`src/rtl/fetch_unit.sv`:
```
// Instruction-fetch stage: single-outstanding imem request, IF/ID register and one-entry skid buffer.
// Optional build macro FETCH_MISALIGN_CHECK_EN adds the if_id_misaligned output and blocks misaligned fetches.
module fetch_unit #(
  parameter int ADDR_WIDTH = 32,
  parameter int DATA_WIDTH = 32
) (
  input  logic                  clk,
  input  logic                  rst,
  input  logic [ADDR_WIDTH-1:0] pc_in,
  output logic                  pc_en,
  output logic                  imem_req_valid,
  input  logic                  imem_req_ready,
  output logic [ADDR_WIDTH-1:0] imem_req_addr,
  input  logic                  imem_rsp_valid,
  input  logic [DATA_WIDTH-1:0] imem_rsp_data,
  input  logic                  stall_in,
  input  logic                  flush_in,
  output logic                  if_id_valid,
  output logic [ADDR_WIDTH-1:0] if_id_pc,
`ifdef FETCH_MISALIGN_CHECK_EN
  output logic                  if_id_misaligned,
`endif
  output logic [DATA_WIDTH-1:0] if_id_instr
);

  typedef enum logic [1:0] {
    ST_REQ  = 2'd0,
    ST_WAIT = 2'd1,
    ST_DROP = 2'd2
  } state_t;

  state_t                  state_reg, state_next;
  logic [ADDR_WIDTH-1:0]   pc_q_reg;
  logic                    skid_valid_reg;
  logic [ADDR_WIDTH-1:0]   skid_pc_reg;
  logic [DATA_WIDTH-1:0]   skid_instr_reg;
  logic                    if_id_valid_reg;
  logic [ADDR_WIDTH-1:0]   if_id_pc_reg;
  logic [DATA_WIDTH-1:0]   if_id_instr_reg;

  logic req_valid_c;
  logic req_fire;
  logic rsp_fresh;
  logic if_id_hold;
  logic fetch_block;
  logic misalign_load;

`ifdef FETCH_MISALIGN_CHECK_EN
  logic misalign_stuck_reg;
  logic if_id_mis_reg;
  logic pc_misaligned;

  assign pc_misaligned = (pc_in[1:0] != 2'b00);
  assign fetch_block   = pc_misaligned || misalign_stuck_reg;
  // Misaligned PC turns into a poisoned IF/ID entry instead of a memory read
  assign misalign_load = (state_reg == ST_REQ) && pc_misaligned && !misalign_stuck_reg &&
                         !skid_valid_reg;
`else
  assign fetch_block   = 1'b0;
  assign misalign_load = 1'b0;
`endif

  assign if_id_hold  = stall_in && if_id_valid_reg;
  assign req_valid_c = (state_reg == ST_REQ) && !rst && !skid_valid_reg && !flush_in && !fetch_block;
  assign req_fire    = req_valid_c && imem_req_ready;
  assign rsp_fresh   = (state_reg == ST_WAIT) && imem_rsp_valid && !flush_in;

  // State register
  always_ff @(posedge clk) begin
    if (rst) begin
      state_reg <= ST_REQ;
    end else begin
      state_reg <= state_next;
    end
  end

  // Next-state logic
  always_comb begin
    state_next = state_reg;
    case (state_reg)
      ST_REQ: begin
        if (req_fire) state_next = ST_WAIT;
      end
      ST_WAIT: begin
        if (imem_rsp_valid)  state_next = ST_REQ;
        else if (flush_in)   state_next = ST_DROP;
      end
      ST_DROP: begin
        if (imem_rsp_valid) state_next = ST_REQ;
      end
      default: state_next = ST_REQ;
    endcase
  end

  // Output logic
  always_comb begin
    imem_req_valid = req_valid_c;
    imem_req_addr  = pc_in;
    pc_en          = req_fire;
  end

  // IF/ID register and skid buffer; a skid entry always drains before any fresh word
  always_ff @(posedge clk) begin
    if (rst) begin
      pc_q_reg        <= '0;
      skid_valid_reg  <= 1'b0;
      skid_pc_reg     <= '0;
      skid_instr_reg  <= '0;
      if_id_valid_reg <= 1'b0;
      if_id_pc_reg    <= '0;
      if_id_instr_reg <= '0;
    end else begin
      if (req_fire) pc_q_reg <= pc_in;

      if (flush_in) begin
        if_id_valid_reg <= 1'b0;
        skid_valid_reg  <= 1'b0;
      end else if (if_id_hold) begin
        if (rsp_fresh) begin
          skid_valid_reg <= 1'b1;
          skid_pc_reg    <= pc_q_reg;
          skid_instr_reg <= imem_rsp_data;
        end
      end else if (skid_valid_reg) begin
        if_id_valid_reg <= 1'b1;
        if_id_pc_reg    <= skid_pc_reg;
        if_id_instr_reg <= skid_instr_reg;
        skid_valid_reg  <= 1'b0;
      end else if (rsp_fresh) begin
        if_id_valid_reg <= 1'b1;
        if_id_pc_reg    <= pc_q_reg;
        if_id_instr_reg <= imem_rsp_data;
      end else if (misalign_load) begin
        if_id_valid_reg <= 1'b1;
        if_id_pc_reg    <= pc_in;
        if_id_instr_reg <= '0;
      end else begin
        if_id_valid_reg <= 1'b0;
      end
    end
  end

`ifdef FETCH_MISALIGN_CHECK_EN
  // Tracks the poison flag alongside IF/ID; fetch stays frozen until a redirect
  always_ff @(posedge clk) begin
    if (rst || flush_in) begin
      misalign_stuck_reg <= 1'b0;
      if_id_mis_reg      <= 1'b0;
    end else if (if_id_hold) begin
      if_id_mis_reg <= if_id_mis_reg;
    end else if (skid_valid_reg || rsp_fresh) begin
      if_id_mis_reg <= 1'b0;
    end else if (misalign_load) begin
      if_id_mis_reg      <= 1'b1;
      misalign_stuck_reg <= 1'b1;
    end else begin
      if_id_mis_reg <= 1'b0;
    end
  end

  assign if_id_misaligned = if_id_mis_reg;
`endif

  assign if_id_valid = if_id_valid_reg;
  assign if_id_pc    = if_id_pc_reg;
  assign if_id_instr = if_id_instr_reg;

endmodule

```
`config.mk`:
```
export PLATFORM = ihp-sg13g2
export DESIGN_NAME = fetch_unit
export DESIGN_NICKNAME = d
export VERILOG_FILES = /design/src/rtl/fetch_unit.sv
export SDC_FILE = /design/constraint.sdc
export NUM_CORES = 1
export LEC_CHECK = 0
export BUFFER_PORTS_ARGS = -buffer_cell sg13g2_buf_2
export CORE_AREA = 18 18 155 259
export DETAILED_ROUTE_END_ITERATION = 12
export DIE_AREA = 0 0 173 277
export GPL_TIMING_DRIVEN = 1
export MAX_ROUTING_LAYER = Metal4
export PLACE_DENSITY = 0.67
export SLEW_MARGIN = 20
export SYNTH_ARGS = -nofsm -noshare
export SYNTH_HDL_FRONTEND = slang
export SYNTH_SLANG_ARGS = --single-unit
export TNS_END_PERCENT = 20
```
`constraint.sdc`:
```
create_clock -name clk -period 1.3 [get_ports clk]
set_clock_uncertainty 0.05 [all_clocks]
set_input_delay 0.13 -clock clk [delete_from_list [all_inputs] [get_ports clk]]
set_output_delay 0.13 -clock clk [all_outputs]
set_load 0.1 [all_outputs]
```
# Word-level counts from Yosys, hierarchy flattened
# Cells that the tools add are included.
# word_totals
reg_bits,164
input_bits,70
word_cells,43
# classes
eq_ne,5
muxes,11
bitwise_logic,2
n_reduce_logical,17
# op_table
operator,count
two-way mux 32 bit,4
AND reduction 3 bit,3
two-way mux 2 bit,4
logical AND 1 bit,7
case mux 2 bit (3 select lines),1
"inequality test 2 bit, second input constant",2
logical NOT 1 bit,3
"inequality test 3 bit, second input constant",1
OR reduction 3 bit,1
"equality test 2 x 1 -> 1 bit, second input constant",1
"equality test 2 bit, second input constant",1
logical NOT 2 bit,1
two-way mux 1 bit,2
inverter 1 bit,2
nonzero test 2 bit,1
OR reduction 2 bit,1

# Depth between registers and ports, before layout
# Gate-level depths: netlist of the first run.
# depth
ltp_word,7
ltp_mapped,8

# Least setup slack after synthesis of the first run
# Ideal clock, no wire load.
# synth_timing
path_kind,register to output
startpoint,register skid_valid_reg
endpoint,output imem_req_valid
arrival_ns,1.797
path_slack_ns,-0.677
path_stages_with_launch,5
n_path_buf,3
cell_sequence,dfrbpq_1 buf_2 buf_2 buf_2 nor4_1
# synth_via
elab_chain_cells,3
# synth_lines
item,line_no,source
"start, declared",34,logic skid_valid_reg;
"start signal, assigned",106,skid_valid_reg <= 1'b0;
"start signal, assigned",117,skid_valid_reg <= 1'b0;
"start signal, assigned",120,skid_valid_reg <= 1'b1;
logical NOT 1 bit,64,assign req_valid_c = (state_reg == ST_REQ) && !rst && !skid_valid_reg && !flush_in && !fetch_block;
logical AND 1 bit (2 in series),64,
"end, declared",11,"output logic imem_req_valid,"
# No other way between the ends.

# Final worst setup path of the first run
# layout_timing
startpoint,register skid_valid_reg
endpoint,output pc_en
# layout_via
elab_chain_cells,4
# layout_lines
item,line_no,source
logical NOT 1 bit,64,
logical AND 1 bit (2 in series),64,
logical AND 1 bit,65,assign req_fire = req_valid_c && imem_req_ready;
"end, declared",10,"output logic pc_en,"
# No other way between the ends.

==> results of run 1 <==
## per-layer routing
metal / wire, um / vias to the layer above / global-route usage / part of all wire
Metal5: 0 / - / - / 0
Metal4: 257 / 0 / 0 / 0.0086
Metal3: 12610 / 57 / 0.1276 / 0.42
Metal2: 16930 / 2912 / 0.2224 / 0.57
Metal1: - / 3671 / - / -
## final timing paths
kind / start / endpoint / slack (ps) / depth (start not counted)
max: skid_valid_reg / pc_en / -20 / 5
min: rst / skid_instr_reg[17] / 80 / 3
min reg2reg: skid_pc_reg[30] / skid_pc_reg[30] / 250 / 2
max reg2reg: skid_valid_reg / pc_q_reg[2] / 30 / 7
## power groups by stage
stage                     clock network, mW  logic (mW)  registers (mW)
after detailed placement                  0       0.736            6.99
after global placement                    0       0.730            6.99
after floorplan                           0       0.444            7.07
after CTS                              5.40       0.875            6.93
after global routing                   5.64       0.956            6.93
final                                  5.33       0.890            6.93
## cells by family after synthesis
family	count (synthesis)	synth area share
AO/OA/AOI/OAI	162	0.1266
multiplexers	66	0.08340
other	1	0.0005054
AND/OR/NAND/NOR	273	0.1405
flip-flops	164	0.5595
buffers and inverters	167	0.08946
## cell type report
class	instances	area, sq um
fillers	1664	12450
flip-flops and latches	164	8038
multi-input cells	501	5060
repair buffers	355	3837
clock buffers	49	1504
tie cells	164	1190
inverters	66	364.7
clock inverters	4	21.77
## layout by cell type, fill, tap and decap left out
cell type	instances
o21ai_1	1
inv_1	69
dlygate4sd3_1	71
nor2_1	66
nor4_2	1
mux2_1	66
nor3_2	1
a21oi_1	97
nand2_2	2
tiehi	164
buf_2	195
or4_1	1
buf_4	16
buf_16	19
buf_8	35
nor3_1	3
a221oi_1	64
nand2b_2	1
inv_4	1
or3_1	1
buf_1	68
dfrbpq_1	162
dfrbpq_2	2
nand2_1	193
or2_1	2
nand2b_1	2
## worst register-to-register path, stage by stage, from the launching register on
cell      delay [ps]
dfrbpq_2         200
nand2b_1         110
or4_1            250
inv_4             60
buf_2            160
buf_4            150
nand2_1          100
a21oi_1           70
## per-stage QoR
stage                     hold WS, ps  instance area [sq um]  instances  TNS (ps)    util
after floorplan                 138.7                  15560        996         0       -
after global placement          235.8                  17090       1172         0  0.5265
after detailed placement        238.9                  17100       1173     -3270  0.5267
after CTS                       62.74                  19860       1300    -390.1  0.6117
after global routing            77.23                  20020       1303    -684.1  0.6166
final                           84.98                  20020       1303    -19.09  0.6166
## repair_timing
action	CTS	global route
gates cloned	0	0
setup buffers	3	4
pin swaps	2	21
setup endpoints to repair	74	135
hold buffers	71	0
resized for setup	10	34
endpoints found under the hold margin	69	0
==> out/qor.txt, run 1 <==
status -> finished, violations left
failing checks -> max-fanout violations, negative setup slack
die area -> 47920 sq um
clock root buffer master -> buf_8
Area contributors post-synth -> dfrbpq_1, nand2_1, mux2_1, a221oi_1, a21oi_1
Reg power frac -> 0.527
CP max stage delay -> 250 ps
post-synth top area cell -> dfrbpq_1
type of the worst setup path -> flop to primary output
Sw Ratio -> 0.1709
fmax -> 0.7581 GHz
IO Pins -> 169
CTS clk-pin slew, worst paths -> 30 ps
first-pass GRT wire length -> 46800 um
Synth cell types -> 21
Clock Power Share -> 0.405
WL per Instance -> 22.87 um
initial antenna violation count -> 0
DP HPWL -> 22570 um
worst-path cell chain -> nand2b_1 -> or4_1 -> inv_4 -> buf_16 -> buf_16
warnings from Yosys -> 1
# DRC -> 0
Max-Cap Viols -> 0
dpl ws -> -105.9 ps
Antenna Diode Count -> 0
worst vdd ir -> 17.86 mV
Final Cycle Share -> 1.015
total grt overflow -> 0
worst path buffer plus inverter count -> 3
Seq cells post-synth -> 164
1st-iter DRT viols -> 263
Top delay family on crit path -> simple AND/OR/NAND/NOR gates
Pwr Total -> 13.15 mW
fraction of layout cells with a size suffix above 1 -> 0.2095
core area -> 32460 sq um
final wirelength -> 29800 um
H-tree levels -> 5
fin crit period -> 1319 ps
CP max FO -> 5
post-route ant nets -> 0
total CTS buffers -> 49
P_leak -> 914.1 nW
Pint -> 10.90 mW
PortBufs -> 168
Avg Vias per Cell -> 5.096
switching pwr -> 2.248 mW
setup violators final -> 1
final hold violation count -> 0
CP most frequent cell -> buf_16
syn_area_per_cell -> 17.24 sq um
Post-Synthesis Cells -> 833
kind of start point of the critical path -> flop
vias in the first global route -> 7071
Hold Path Class -> input port to flop
count leader, synth -> nand2_1
Via Count -> 6640
Max Transition Viols Final -> 0
crit path DAT -> 1140 ps
Comb power frac -> 0.068
worst slew pin tran -> 279.7 ps
CP required -> 1120 ps
Horiz. Die Dim -> 173 um
Yosys top cell area share -> 0.5595
sequential share of the synthesized area -> 0.5595
fin nets -> 1371
largest net degree at the start of global routing -> 17
TritonRoute pass-1 iters -> 4
final setup margin -> -19.09 ps
P&R area growth vs syn -> 39.40%
power per cell area -> 656.9 nW/um^2
Chip Height -> 277 um
unrepaired setup endpoints after global routing -> true
row count -> 63
Slew headroom -> 0.8885
Synth top cells by count -> nand2_1, dfrbpq_1, a21oi_1
GRT Total Usage -> 0.1177
Starting Density -> 0.4423
max-fanout violation count -> 1
CP Capture Type -> primary output
Clock Tree Buf Depth -> 3
CP max-delay cell -> or4_1
routability cong. -> 0.6653
CTS tree -> done
worst skew pair latency -> 370 ps
Synth Flop Type -> dfrbpq_1
clk sink count -> 164
TAP cells -> 0
synthesized area -> 14360 sq um
Power figures use the tool's default switching activity.
==> inputs of run 2 (changes only) <==
--- a/config.mk
+++ b/config.mk
@@ -12,6 +12,7 @@
 export GPL_TIMING_DRIVEN = 1
 export MAX_ROUTING_LAYER = Metal4
 export PLACE_DENSITY = 0.67
+export SKIP_CTS_REPAIR_TIMING = 1
 export SLEW_MARGIN = 20
 export SYNTH_ARGS = -nofsm -noshare
 export SYNTH_HDL_FRONTEND = slang
==> out/qor.txt, run 2 (synthesis gave the netlist of run 1 again) <==
clk sink count -> 164 (unchanged)
Critical R2R Launch -> state_reg[1]
PortBufs -> 168 (unchanged)
worst slew pin tran -> 274.7 ps (-4.967 ps)
GRT Total Usage -> 0.1138 (-0.003943)
R2R Setup Slk -> 20 ps (about the same)
most common cell after layout, fill and taps aside -> buf_2
Fillers -> 1663 (-0.060%)
fmax -> 0.7397 GHz (-2.4%)
# DRC -> 0 (unchanged)
Hold Slack -> 9.484 ps (-75.50 ps)
Avg Vias per Cell -> 5.072 (-0.48%)
kind of start point of the critical path -> flop
IO Pins -> 169 (unchanged)
worst vdd ir -> 17.85 mV (about the same)
Final Cycle Share -> 1.040 (+0.02518)
final wirelength -> 29780 um (about the same)
CTS clk-pin slew, worst paths -> 30 ps (about the same)
P&R area growth vs syn -> 39.83%
TritonRoute pass-1 iters -> 4 (unchanged)
Max Transition Viols Final -> 0 (unchanged)
setup violators final -> 1 (unchanged)
status -> finished, violations left
routability cong. -> 0.6653 (unchanged)
P_leak -> 910.4 nW (-0.41%)
Clock Tree Buf Depth -> 3 (unchanged)
core area -> 32460 sq um (unchanged)
WL per Instance -> 22.72 um (-0.65%)
final setup margin -> -51.83 ps (-32.73 ps)
DP HPWL -> 22570 um (unchanged)
CP Capture Type -> primary output
total grt overflow -> 0 (unchanged)
CTS tree -> done
fin cells -> 1311 (+0.61%)
max-fanout violation count -> 1 (unchanged)
fin crit period -> 1352 ps (+32.73 ps)
1st-iter DRT viols -> 250 (-4.9%)
power per cell area -> 655.3 nW/um^2 (-0.24%)
first-pass GRT wire length -> 45040 um (-3.8%)
Chip Height -> 277 um (unchanged)
failing checks -> max-fanout violations, negative setup slack
H-tree levels -> 5 (unchanged)
row count -> 63 (unchanged)
die area -> 47920 sq um (unchanged)
Critical path destination -> pc_en
post-route ant nets -> 0 (unchanged)
Final Instance Area -> 20080 sq um (+0.31%)
Pwr Total -> 13.16 mW (about the same)
type of the worst setup path -> flop to primary output
fin nets -> 1379 (+0.58%)
largest net degree at the start of global routing -> 17 (unchanged)
RR Endpoint -> if_id_pc[30]
Antenna Diode Count -> 0 (unchanged)
Critical Path Source -> skid_valid_reg
worst skew pair latency -> 370 ps (about the same)
Starting Density -> 0.4423 (unchanged)
CP required -> 1120 ps (about the same)
final hold violation count -> 0 (unchanged)
Register-to-Register Path Depth -> 9 (+2)
crit path DAT -> 1170 ps (+30 ps)
total CTS buffers -> 49 (unchanged)
CP max FO -> 6 (+1)
total negative slack -> -51.83 ps (-32.73 ps)
Hold Path Class -> input port to flop
TAP cells -> 0 (unchanged)
vias in the first global route -> 6770 (-4.3%)
unrepaired setup endpoints after global routing -> true
initial antenna violation count -> 0 (unchanged)
Post-Place Cells -> 1173 (unchanged)
fraction of layout cells with a size suffix above 1 -> 0.2098 (+0.0002470)
Slew headroom -> 0.8904 (+0.001981)
most frequent cells in the layout -> buf_2, nand2_1, tiehi
Horiz. Die Dim -> 173 um (unchanged)
Max-Cap Viols -> 0 (unchanged)
clock root buffer master -> buf_8
placed cell area -> 17100 sq um (unchanged)
Via Count -> 6649 (+0.14%)
==> run 2: area by class of cell <==
| type | instances | area, sq um | share of cell area |
|---|---|---|---|
| clock inverters | 4 | 21.77 | 0.001084 |
| clock buffers | 49 | 1504 | 0.07491 |
| inverters | 66 | 364.7 | 0.01816 |
| flip-flops and latches | 164 | 8038 | 0.4003 |
| multi-input cells | 501 | 5060 | 0.2520 |
| repair buffers | 363 | 3899 | 0.1942 |
| tie cells | 164 | 1190 | 0.05928 |
==> run 2: worst min path at each step <==
stage                     slack [ps]  cells past startpoint              end            start
final                              9                      3   skid_valid_reg         flush_in
after floorplan                  140                      1     state_reg[1]   imem_rsp_valid
after global routing               5                      3   skid_valid_reg         flush_in
after detailed placement         240                      2     state_reg[1]   imem_rsp_valid
after CTS                       -160                      2     state_reg[1]   imem_rsp_valid
after global placement           240                      2  skid_pc_reg[25]  skid_pc_reg[25]
==> run 2: layer usage <==
layer	wire [um]	part of all wire	track usage
Metal5	0	0	-
Metal4	323	0.011	0.0008484
Metal3	12740	0.43	0.1257
Metal2	16720	0.56	0.2110
==> run 2: metrics by stage <==
stage	setup slack [ps]	utilization
2_1_floorplan	18.27	-
3_3_place_gp	8.741	0.5265
3_5_place_dp	-105.9	0.5267
4_1_cts	-232.4	0.5737
5_1_grt	-144.6	0.6185
6_report	-51.83	0.6185
==> run 2: power breakdown <==
part	total (mW)	internal (mW)	switching [mW]
Sequential	6.93	6.91	0.0240
Clock	5.33	3.66	1.68
Combinational	0.891	0.334	0.557
Total	13.2	10.9	2.26
==> run 2: worst max-delay path: stages (launching register included) <==
cell and delay (ps):
dfrbpq_1 210, nand2b_1 120, or4_1 220, inv_4 80
buf_16 90, buf_16 80
==> inputs of run 3 (changes only) <==
--- a/config.mk
+++ b/config.mk
@@ -11,9 +11,9 @@
 export DIE_AREA = 0 0 173 277
 export GPL_TIMING_DRIVEN = 1
 export MAX_ROUTING_LAYER = Metal4
-export PLACE_DENSITY = 0.67
+export PLACE_DENSITY_LB_ADDON = 0.3
 export SKIP_CTS_REPAIR_TIMING = 1
-export SLEW_MARGIN = 20
+export SLEW_MARGIN = 25
 export SYNTH_ARGS = -nofsm -noshare
 export SYNTH_HDL_FRONTEND = slang
 export SYNTH_SLANG_ARGS = --single-unit
==> out/qor.txt, run 3 (synthesis gave the netlist of run 1 again) <==
status -> finished, violations left
failing checks -> max-fanout violations, negative setup slack
die area -> 47920 sq um (unchanged)
1st-iter DRT viols -> 263 (+5.2%)
initial antenna violation count -> 0 (unchanged)
routability cong. -> 0.6558 (-1.4%)
placed cell area -> 17270 sq um (+1.0%)
hold depth -> 3 (unchanged)
worst slew pin tran -> 240.2 ps (-34.54 ps)
fin crit period -> 1390 ps (+37.80 ps)
largest net degree at the start of global routing -> 17 (unchanged)
total CTS buffers -> 49 (unchanged)
fmax -> 0.7196 GHz (-2.7%)
Fillers -> 1634 (-1.7%)
clock root buffer master -> buf_8
setup violators final -> 3 (+2)
worst vdd ir -> 6.463 mV (-64%)
Slew headroom -> 0.9042 (+0.01377)
P&R area growth vs syn -> 40.90%
Via Count -> 6669 (+0.30%)
WL per Instance -> 21.95 um (-3.4%)
final wirelength -> 28930 um (-2.9%)
vias in the first global route -> 6860 (+1.3%)
Top delay family on crit path -> simple AND/OR/NAND/NOR gates
FF/Latch Area -> 8038 sq um (unchanged)
crit path DAT -> 1210 ps (+40 ps)
RR Endpoint -> if_id_pc[9]
unrepaired setup endpoints after global routing -> true
TritonRoute pass-1 iters -> 4 (unchanged)
first-pass GRT wire length -> 43520 um (-3.4%)
most frequent cells in the layout -> nand2_1, buf_2, tiehi
R2R Setup Slk -> 0 ps (-20 ps)
TAP cells -> 0 (unchanged)
worst skew pair latency -> 370 ps (about the same)
CP most frequent cell -> buf_16
CTS clk-pin slew, worst paths -> 30 ps (about the same)
Critical R2R Launch -> state_reg[1]
P_leak -> 909.6 nW (about the same)
max-fanout violation count -> 1 (unchanged)
CP max-delay cell -> or4_1
Final Cycle Share -> 1.069 (+0.02908)
footprint of the multi-input gates -> 5062 sq um (about the same)
post-route ant nets -> 0 (unchanged)
Max Transition Viols Final -> 0 (unchanged)
total grt overflow -> 0 (unchanged)
most common cell after layout, fill and taps aside -> nand2_1
Clock Tree Buf Depth -> 3 (unchanged)
kind of start point of the critical path -> flop
power per cell area -> 650.2 nW/um^2 (-0.78%)
final hold violation count -> 0 (unchanged)
core area -> 32460 sq um (unchanged)
row count -> 63 (unchanged)
Worst Hold End -> if_id_instr[19]
PortBufs -> 168 (unchanged)
Hold Slack -> 22.62 ps (+13.14 ps)
Avg Vias per Cell -> 5.060 (-0.23%)
clk sink count -> 164 (unchanged)
worst path buffer plus inverter count -> 4 (+1)
worst-path cell chain -> or2_1 -> or4_1 -> inv_4 -> buf_16 -> buf_16 -> buf_16
CP Capture Type -> primary output
hold path start -> rst
DP HPWL -> 21510 um (-4.7%)
Horiz. Die Dim -> 173 um (unchanged)
H-tree levels -> 5 (unchanged)
CP max stage delay -> 240 ps (+20 ps)
Chip Height -> 277 um (unchanged)
CTS tree -> done
IO Pins -> 169 (unchanged)
Max-Cap Viols -> 0 (unchanged)
Antenna Diode Count -> 0 (unchanged)
Hold Path Class -> input port to flop
# DRC -> 0 (unchanged)
Final Instance Area -> 20230 sq um (+0.77%)
final setup margin -> -89.63 ps (-37.80 ps)
CP max FO -> 8 (+2)
Register-to-Register Path Depth -> 8 (-1)
fin nets -> 1386 (+0.51%)
Starting Density -> 0.4423 (unchanged)
type of the worst setup path -> flop to primary output
CP required -> 1120 ps (about the same)
GRT Total Usage -> 0.1089 (-0.004908)
fraction of layout cells with a size suffix above 1 -> 0.2056 (-0.004149)
==> run 3: layout make-up <==
class                   count  share of cell area
flip-flops and latches    164              0.3973
tie cells                 164             0.05883
repair buffers            370              0.2003
clock buffers              49             0.07434
multi-input cells         501              0.2502
clock inverters             4            0.001076
inverters                  66             0.01803
==> run 3: power breakdown <==
part | internal [mW] | switching, mW
combinational | 0.334 | 0.554
sequential | 6.91 | 0.0241
clock | 3.66 | 1.68
==> run 3: how the worst max path moves through the flow <==
stage	startpoint	endpoint	slack, ps	depth (start not counted)
detailed placement	state_reg[0]	if_id_instr[5]	-40	6
global route	state_reg[1]	pc_en	-190	6
global placement	state_reg[1]	if_id_pc[26]	50	6
finish	state_reg[1]	pc_en	-90	6
CTS	state_reg[1]	pc_en	-270	6
floorplan	if_id_valid	if_id_instr[10]	20	6
==> run 3: worst reg2reg max path: stages (launching register included) <==
cell,delay [ps]
dfrbpq_2,190
or2_1,120
buf_1,110
o21ai_1,140
nand2b_1,110
buf_2,100
buf_8,90
buf_4,100
a221oi_1,160
==> run 3: per-stage QoR <==
step / std cells / utilization / TNS, ps / worst slack, ps / total power [mW]
3_5_place_dp: 1181 / 0.5320 / -476.2 / -36.44 / 7.730
6_report: 1318 / 0.6232 / -91.29 / -89.63 / 13.16
5_1_grt: 1318 / 0.6232 / -3005 / -192.7 / 13.53
4_1_cts: 1234 / 0.5790 / -1699 / -274.9 / 13.08
3_3_place_gp: 1181 / 0.5320 / 0 / 47.85 / 7.723
2_1_floorplan: 996 / - / 0 / 18.27 / 7.517
==> run 3: per-layer routing <==
| metal | global-route usage | up-vias | wire, um |
|---|---|---|---|
| Metal1 | - | 3697 | - |
| Metal2 | 0.2028 | 2902 | 16470 |
| Metal3 | 0.1202 | 70 | 12140 |
| Metal4 | 0 | 0 | 319 |
| Metal5 | - | - | 0 |
